## src/rtl/mem_port_arbiter_pkg.sv

```systemverilog
// mem_port_arbiter_pkg
//   Shared definitions for the unified instruction/data RAM port arbiter:
//   default address/data widths, the NOP instruction returned to IF when no
//   fetch data is valid, and the encoding of the read-owner register.
package mem_port_arbiter_pkg;

  localparam int AW_DEF = 16;
  localparam int DW_DEF = 16;

  // Instruction word fed to IF/ID whenever no fetch data is returning.
  localparam logic [15:0] EXE_NOP_OP = 16'h0000;

  // Which requester owns the RAM read data arriving next cycle.
  typedef enum logic [1:0] {
    RD_NONE = 2'd0,
    RD_IF   = 2'd1,
    RD_MEM  = 2'd2
  } rd_owner_e;

endpackage

```

## src/rtl/mem_arb_grant.sv

```systemverilog
// mem_arb_grant
//   Combinational priority between the fetch and data requesters.
//   MEM normally wins a conflict; once IF has been denied STARVE_LIM
//   consecutive cycles IF wins instead.
// Ports:
//   if_req, mem_req  in   requests
//   starve_cnt       in   consecutive denied-fetch count (from the top)
//   if_gnt, mem_gnt  out  one-hot (or zero) grants
module mem_arb_grant
  import mem_port_arbiter_pkg::*;
#(
  parameter int STARVE_LIM = 4,
  parameter int SW         = 3
) (
  input  logic          if_req,
  input  logic          mem_req,
  input  logic [SW-1:0] starve_cnt,
  output logic          if_gnt,
  output logic          mem_gnt
);

  logic starved;

  always_comb begin
    starved = (starve_cnt == SW'(STARVE_LIM));
    if_gnt  = if_req && (!mem_req || starved);
    mem_gnt = mem_req && !(if_req && starved);
  end

endmodule

```

## src/rtl/mem_port_arbiter.sv

```systemverilog
// mem_port_arbiter
//   Shares the single-port unified RAM between instruction fetch (IF) and
//   load/store (MEM), one access per cycle. Issues the RAM command for the
//   granted requester, steers read data (one cycle later) back to whoever
//   issued the read, and raises per-stage stall requests.
// Ports:
//   clk, rst                        clock, synchronous active-high reset
//   if_req/if_addr -> if_gnt        fetch request / accept
//   if_rvalid/if_rdata              fetch return (NOP when not valid)
//   mem_req/we/addr/wdata -> gnt    data request / accept
//   mem_rvalid/mem_rdata            load return (0 when not valid)
//   stall_if, stall_mem             request && !grant
//   ram_ce/we/addr/wdata, ram_rdata RAM command and read data
//   conflict_cnt                    cycles with both requests; only counts
//                                   when MEM_ARB_STAT_EN is defined, else 0
module mem_port_arbiter
  import mem_port_arbiter_pkg::*;
#(
  parameter int AW         = AW_DEF,
  parameter int DW         = DW_DEF,
  parameter int STARVE_LIM = 4
) (
  input  logic          clk,
  input  logic          rst,
  input  logic          if_req,
  input  logic [AW-1:0] if_addr,
  output logic          if_gnt,
  output logic          if_rvalid,
  output logic [DW-1:0] if_rdata,
  input  logic          mem_req,
  input  logic          mem_we,
  input  logic [AW-1:0] mem_addr,
  input  logic [DW-1:0] mem_wdata,
  output logic          mem_gnt,
  output logic          mem_rvalid,
  output logic [DW-1:0] mem_rdata,
  output logic          stall_if,
  output logic          stall_mem,
  output logic          ram_ce,
  output logic          ram_we,
  output logic [AW-1:0] ram_addr,
  output logic [DW-1:0] ram_wdata,
  input  logic [DW-1:0] ram_rdata,
  output logic [15:0]   conflict_cnt
);

  localparam int SW = (STARVE_LIM < 1) ? 1 : $clog2(STARVE_LIM + 1);

  function automatic logic [SW-1:0] starve_sat_inc(input logic [SW-1:0] v);
    return (v == SW'(STARVE_LIM)) ? v : v + 1'b1;
  endfunction

  logic          if_gnt_raw;
  logic          mem_gnt_raw;
  logic [SW-1:0] starve_q, starve_d;
  rd_owner_e     rd_owner_q, rd_owner_d;

  mem_arb_grant #(
    .STARVE_LIM (STARVE_LIM),
    .SW         (SW)
  ) u_grant (
    .if_req     (if_req),
    .mem_req    (mem_req),
    .starve_cnt (starve_q),
    .if_gnt     (if_gnt_raw),
    .mem_gnt    (mem_gnt_raw)
  );

  always_comb begin
    // No RAM traffic while in reset; stalls still mirror the requests.
    if_gnt    = if_gnt_raw && !rst;
    mem_gnt   = mem_gnt_raw && !rst;
    stall_if  = if_req && !if_gnt;
    stall_mem = mem_req && !mem_gnt;

    ram_ce     = 1'b0;
    ram_we     = 1'b0;
    ram_addr   = '0;
    ram_wdata  = '0;
    rd_owner_d = RD_NONE;
    if (if_gnt) begin
      ram_ce     = 1'b1;
      ram_addr   = if_addr;
      rd_owner_d = RD_IF;
    end else if (mem_gnt) begin
      ram_ce   = 1'b1;
      ram_we   = mem_we;
      ram_addr = mem_addr;
      if (mem_we) ram_wdata = mem_wdata;
      else        rd_owner_d = RD_MEM;
    end

    starve_d = (if_req && !if_gnt) ? starve_sat_inc(starve_q) : '0;

    // A read granted just before reset must not surface during reset.
    if_rvalid  = (rd_owner_q == RD_IF) && !rst;
    mem_rvalid = (rd_owner_q == RD_MEM) && !rst;
    if_rdata   = if_rvalid ? ram_rdata : DW'(EXE_NOP_OP);
    mem_rdata  = mem_rvalid ? ram_rdata : '0;
  end

  // Grant -> return boundary: owner of next cycle's RAM read data.
  always_ff @(posedge clk) begin
    if (rst) begin
      rd_owner_q <= RD_NONE;
      starve_q   <= '0;
    end else begin
      rd_owner_q <= rd_owner_d;
      starve_q   <= starve_d;
    end
  end

`ifdef MEM_ARB_STAT_EN
  function automatic logic [15:0] sat16_inc(input logic [15:0] v);
    return (v == 16'hFFFF) ? v : v + 16'd1;
  endfunction

  logic [15:0] conflict_q, conflict_d;

  always_comb begin
    conflict_d = (if_req && mem_req) ? sat16_inc(conflict_q) : conflict_q;
  end

  always_ff @(posedge clk) begin
    if (rst) conflict_q <= '0;
    else     conflict_q <= conflict_d;
  end

  assign conflict_cnt = conflict_q;
`else
  assign conflict_cnt = '0;
`endif

endmodule
```

## config.mk

```make
export PLATFORM = asap7
export DESIGN_NAME = mem_port_arbiter
export DESIGN_NICKNAME = d
export VERILOG_FILES = /design/src/rtl/mem_port_arbiter_pkg.sv /design/src/rtl/mem_arb_grant.sv /design/src/rtl/mem_port_arbiter.sv
export SDC_FILE = /design/constraint.sdc
export NUM_CORES = 1
export LEC_CHECK = 0
export ABC_CLOCK_PERIOD_IN_PS = 390
export BUFFER_PORTS_ARGS = -buffer_cell BUFx4_ASAP7_75t_R
export CORE_UTILIZATION = 35
export CORNER = TC
export DETAILED_ROUTE_END_ITERATION = 6
export GPL_TIMING_DRIVEN = 0
export HOLD_SLACK_MARGIN = 10.0
export PLACE_DENSITY = 0.95
export SYNTH_ARGS = -nofsm -noshare
export SYNTH_HDL_FRONTEND = slang
export SYNTH_SLANG_ARGS = --single-unit
export TNS_END_PERCENT = 5
```

## constraint.sdc

```tcl
# times in ps, capacitances in fF
create_clock -name clk -period 390 [get_ports clk]
set_input_delay 78 -clock clk [delete_from_list [all_inputs] [get_ports clk]]
set_output_delay 78 -clock clk [all_outputs]
set_load 1 [all_outputs]
```

==> results.md, run 1 <==
* CP max stage delay at 74 ps
* Mapped Area at 14.0 sq um
* Cells after DPL at 334
* CP delay by family, top: simple AND/OR/NAND/NOR gates
* Pre-Repair DR Iteration Count at 2
* H-tree Lvls at 1
* Final TNS setup at 0 ps
* Worst-path maximum fanout at 10
* Final Power at 0.0000857 W
* Drt wl/cell at 1.65 um
* CP bufs+invs at 3
* Post-synth top area cell: AND2x2
* Die ar. at 69.1 sq um
* Max-cap viol count at 0
* Slew headroom at 81.4%
* WL M3 at 223 um
* Register bit total from synthesis at 5
* Global-route wire length before repair at 845 um
* Seq/Total Area, Yosys at 10.4%
* Die Y-Extent at 8.31 um
* Most frequent cells after synthesis: AND2x2, BUFx2, AO32x1
* Gpl congestion at 0.527
* DR top layer: M5
* Total GRT Usage at 9.63%
* WS Path Type: reg -> out
* Iter 0 DRT Violations at 27
* CORE AREA at 38.9 sq um
* Io pins at 157
* Clock skew at 1.76 ps
* Avg Vias per Cell at 5.39
* CTS tree: done
* PortBufs at 140
* Most frequent cell after synthesis: AND2x2
* Routed wl M4 at 107 um
* Slew @ Worst Pin at 59.6 ps
* Share of the synthesized area in the top cell type at 30.1%
* CP arrival at 279 ps
* Peak supply drop at 1.02 mV
* Crit. End Element: output port
* Area of the multi-input gates at 9.89 sq um
* Diode count at 0
* Startpoint types: register
* Final hold viol count at 0
* Post-route ant nets at 0
* # fillers at 198
* Yosys cell types at 25
* Row cnt at 23
* Register area at 1.46 sq um
* Resized cells post-CTS at 0
* CTS Hold Bufs at 0
* Max Fclk at 2800 MHz
* Worst-path clk slew at 12 ps
* Vias at 1823
* PnR worst setup slack at 32.7 ps
* Data required, critical path at 312 ps
* TritonCTS Buffers at 3
* Number of global-route vias before repair at 1840
* Post-CTS Setup Inserts at 0
* Worst Hold Slack at 69.9 ps
* Mapped Avg Cell Area at 0.105 sq um
* Slowest CP cell: DFFHQNx1
* Total of warnings raised by yosys at 1
* Min Tclk post-route at 357 ps
* Status: finished, final reports clean
* Async set-or-reset flop fraction in the synthesized netlist at 0%
* Final nets at 362
* Fin crit share at 91.6%
* Grt ovf at 0
* Largest net degree at the start of global routing at 11
* Power density cells at 2810 nW/um^2
* Layout cell share with drive strength beyond 1 at 81.2%
* Leakage at 39.7 nW
* DP Worst Slack at 46.8 ps
* Root Buffer: BUFx2
* P&R area growth vs syn at 119%
* Slew Limit Fails at 0
* Routed M2 length at 158 um
* Post-synth top flop: DFFHQNx1
* Maximum root-to-sink buffer count at 2
* Initial core utilization at 35.9%
* HP Class: in -> reg
* RSZ-0062 raised after global routing: false
* Chip width at 8.31 um
* Dpl hpwl at 511 um
* CTS sink count at 5
* Cells after synthesis at 133
* Fin cells at 338
* Drt drc at 0
* WL final at 559 um
* Clock Latency Late Sink at 36 ps
* Crit path cell chain: INVx1 -> OR3x1 -> AND3x4 -> BUFx12f -> AND2x4 -> BUFx4
* # setup viols final at 0
* Synth top area cells: AND2x2, AO32x1, BUFx2
metrics by stage:
step                      instance area, sq um  utilization (%)
final                                     30.5             78.5
after CTS                                 30.5             78.5
after global placement                    30.2             77.7
after floorplan                           14.6                -
after global routing                      30.5             78.5
after detailed placement                  30.2             77.7
placed cells by master (no fill, tap or decap):
cell type,instances
AND3x1,6
AND3x4,1
XOR2x2,1
NAND2x2,1
NAND2x1,1
AND2x4,9
NOR2x1,2
BUFx2,25
OA21x2,1
BUFx6f,2
AO31x2,1
DFFHQNx1,5
OR3x1,2
XNOR2x2,1
AO32x1,16
AND3x2,1
OA31x2,1
OAI21x1,1
AND2x2,48
BUFx3,1
INVx1,5
AND4x1,1
BUFx4,140
BUFx12f,1
TIELOx1,16
INVx2,3
state kept, by name, summed over array words and instances (netlist names):
name        flops
starve_q        3
rd_owner_q      2
routing by layer:
metal	vias to the layer above	global-route usage, %
M4	78	7.56
M1	732	-
M3	186	17.7
M5	0	6.09
M7	-	0
M2	827	16.6
M6	0	0
worst register-to-register path: stages, from the launching register on:
cell and delay [ps]:
DFFHQNx1 72, INVx1 28, OR3x1 27, BUFx2 32
AND3x1 28
cell families (layout without fill, tap and decap cells):
logic type,after synthesis,count (layout),synth area share [%]
AND/OR/NAND/NOR,72,72,50.4
buffers and inverters,33,177,18.4
AO/OA/AOI/OAI,20,20,18.2
flip-flops,5,5,10.4
XOR/XNOR,2,2,2.30
other,1,16,0.313
where the power goes:
| group | internal [W] | switching, W |
|---|---|---|
| clock network | 0.0000102 | 0.00000615 |
| registers | 0.0000157 | 0.000000259 |
| logic | 0.0000369 | 0.0000163 |
| total | 0.0000629 | 0.0000228 |
worst paths after layout:
kind	cells past startpoint	startpoint	to	slack (ps)
setup / recovery	6	starve_q[1]	ram_wdata[14]	33
hold / removal	3	mem_we	rd_owner_q[1]	70
setup reg to reg	4	starve_q[1]	rd_owner_q[1]	191
hold reg to reg	2	starve_q[0]	starve_q[0]	77
cell type report:
cell class / count / area share [%]
Timing Repair Buffer: 140 / 46.8
Multi-Input combinational cell: 94 / 32.4
Buffer: 25 / 7.12
Sequential cell: 5 / 4.78
Tap cell: 46 / 4.39
Tie cell: 16 / 2.29
Inverter: 8 / 1.29
Clock buffer: 4 / 0.955
No activity file was read; power rests on OpenSTA's default activity.
==> inputs of run 2 (changes only) <==
- BUFFER_PORTS_ARGS: -buffer_cell BUFx4_ASAP7_75t_R -> unset
- CORE_UTILIZATION: 35 -> 60
- DONT_BUFFER_PORTS: unset -> 1
- PLACE_DENSITY: 0.95 -> 0.87
==> results.md, run 2 (synthesis gave the netlist of run 1 again) <==
* CTS sink count at 5 (unchanged)
* Psw at 0.0000171 W (-25%)
* Worst r2r src: starve_q[1]
* Drt drc at 0 (unchanged)
* Resized cells post-CTS at 0 (unchanged)
* WL final at 435 um (-22%)
* Global-route wire length before repair at 591 um (-30%)
* Final hold viol count at 0 (unchanged)
* Slew headroom at 81.7% (+0.30 points)
* WS Path Type: reg -> out
* CTS Hold Bufs at 0 (unchanged)
* Power density cells at 3460 nW/um^2 (+23%)
* CORE AREA at 21.8 sq um (-44%)
* Largest net degree at the start of global routing at 11 (unchanged)
* Layout cell share with drive strength beyond 1 at 63.8% (-17 points)
* Die ar. at 46.5 sq um (-33%)
* Final nets at 222 (-39%)
* Most frequent cells in the layout: AND2x2, BUFx2, AO32x1, TIELOx1, AND2x4
* RSZ-0062 raised after global routing: false
* Diode count at 0 (unchanged)
* Most common cell after layout, fill and taps aside: AND2x2
* Post-CTS Setup Inserts at 0 (unchanged)
* Gpl congestion at 0.608 (+15%)
* Maximum root-to-sink buffer count at 2 (unchanged)
* Dpl hpwl at 398 um (-22%)
* Clock Latency Late Sink at 36 ps (about the same)
* Die Y-Extent at 6.82 um (-18%)
* Pre-Repair DR Iteration Count at 2 (unchanged)
* Io pins at 157 (unchanged)
* Row cnt at 17 (-26%)
* Top reg by flops: starve_q
* Startpoint types: register
* R2R setup slack at 192 ps (about the same)
* Clock skew at 1.59 ps (-0.167 ps)
* Status: finished, final reports clean
* # setup viols final at 0 (unchanged)
* Fin crit share at 84.8% (-6.8 points)
* Chip width at 6.82 um (-18%)
* Worst Setup SP: starve_q[1]
* Worst-path clk slew at 12 ps (about the same)
* Slew @ Worst Pin at 58.7 ps (-0.948 ps)
* H-tree Lvls at 1 (unchanged)
* PortBufs at 0 (-100%)
* Worst r2r dst: rd_owner_q[1]
* Worst Reg-to-Reg Cells at 4 (unchanged)
* Iter 0 DRT Violations at 18 (-33%)
* Regs by FF count: starve_q x3, rd_owner_q x2
* Max Fclk at 3020 MHz (+8.0%)
* P&R area growth vs syn at 13.9%
* Largest register FFs at 3 (unchanged)
* Switching Fraction at 31.2% (+4.6 points)
* Leakage at 17.4 nW (-56%)
* Peak supply drop at 1.46 mV (+44%)
* Final TNS setup at 0 ps (unchanged)
* Drt wl/cell at 2.34 um (+41%)
* CTS tree: done
* Clock power share at 29.9% (+11 points)
* Hold path depth at 2 (-1)
* TritonCTS Buffers at 3 (unchanged)
* Worst-path maximum fanout at 10 (unchanged)
* Total GRT Usage at 10.4% (+0.77 points)
* Capture point of the critical path: ram_wdata[6]
* Pint at 0.0000378 W (-40%)
* Final Power at 0.0000550 W (-36%)
* Vias at 1254 (-31%)
* HP Class: in -> reg
* Seq pwr share at 29.1% (+10 points)
* Initial core utilization at 64.0% (+28 points)
* Grt ovf at 0 (unchanged)
* Root Buffer: BUFx2
* Slew Limit Fails at 0 (unchanged)
* Post-route ant nets at 0 (unchanged)
* Gate power share at 41.1% (-21 points)
* Crit. End Element: output port
* Number of global-route vias before repair at 1313 (-29%)
* Avg Vias per Cell at 6.74 (+25%)
* CP arrival at 253 ps (-27 ps)
* Max-cap viol count at 0 (unchanged)
* Min Tclk post-route at 331 ps (-26.5 ps)
* Data required, critical path at 312 ps (about the same)
run 2: changes by cell type in the layout (fill, tap and decap cells not counted), sizes merged:
cell,delta
BUF,-140
run 2: worst min path at each step:
stage	to	slack, ps	from
2_1_floorplan	starve_q[0]	74	starve_q[0]
6_report	rd_owner_q[1]	46	mem_we
4_1_cts	rd_owner_q[1]	45	mem_we
3_5_place_dp	starve_q[0]	76	starve_q[0]
3_3_place_gp	starve_q[0]	75	starve_q[0]
5_1_grt	rd_owner_q[1]	44	mem_we
run 2: metal layers:
layer | routed length, um | track usage, %
M2 | 104 | 15.4
M3 | 149 | 16.8
M4 | 107 | 11.5
M5 | 74 | 9.17
M6 | 0 | 0
M7 | 0 | 0
run 2: final cells by class:
type | instances | area, sq um
buffer | 25 | 2.17
clock buffer | 4 | 0.292
fill | 142 | 5.92
inverter | 8 | 0.394
multi-input combinational | 94 | 9.89
sequential | 5 | 1.46
tap | 34 | 0.991
tie | 16 | 0.700
run 2: worst max-delay path: stages (launching register included):
cell	delay, ps
DFFHQNx1	73
INVx1	25
OR3x1	39
AND3x4	36
BUFx12f	23
AND2x4	19
run 2: metrics by stage:
| step | std cells | utilization (%) | hold WS [ps] | setup slack [ps] | area (sq um) |
|---|---|---|---|---|---|
| 3_3_place_gp | 182 | 71.5 | 75.0 | 100 | 15.6 |
| 4_1_cts | 186 | 72.9 | 45.4 | 59.2 | 15.9 |
| 5_1_grt | 186 | 72.9 | 44.3 | 51.4 | 15.9 |
| 2_1_floorplan | 148 | - | 73.6 | 109 | 14.6 |
| 6_report | 186 | 72.9 | 45.7 | 59.2 | 15.9 |
| 3_5_place_dp | 182 | 71.5 | 75.8 | 97.3 | 15.6 |
run 2: power by group through the flow:
stage                      logic, W  clock network, W  registers (W)
after floorplan           0.0000207                 0      0.0000163
after global placement    0.0000221                 0      0.0000164
after detailed placement  0.0000223                 0      0.0000164
after CTS                 0.0000224         0.0000167      0.0000160
after global routing      0.0000236         0.0000174      0.0000160
final                     0.0000226         0.0000164      0.0000160
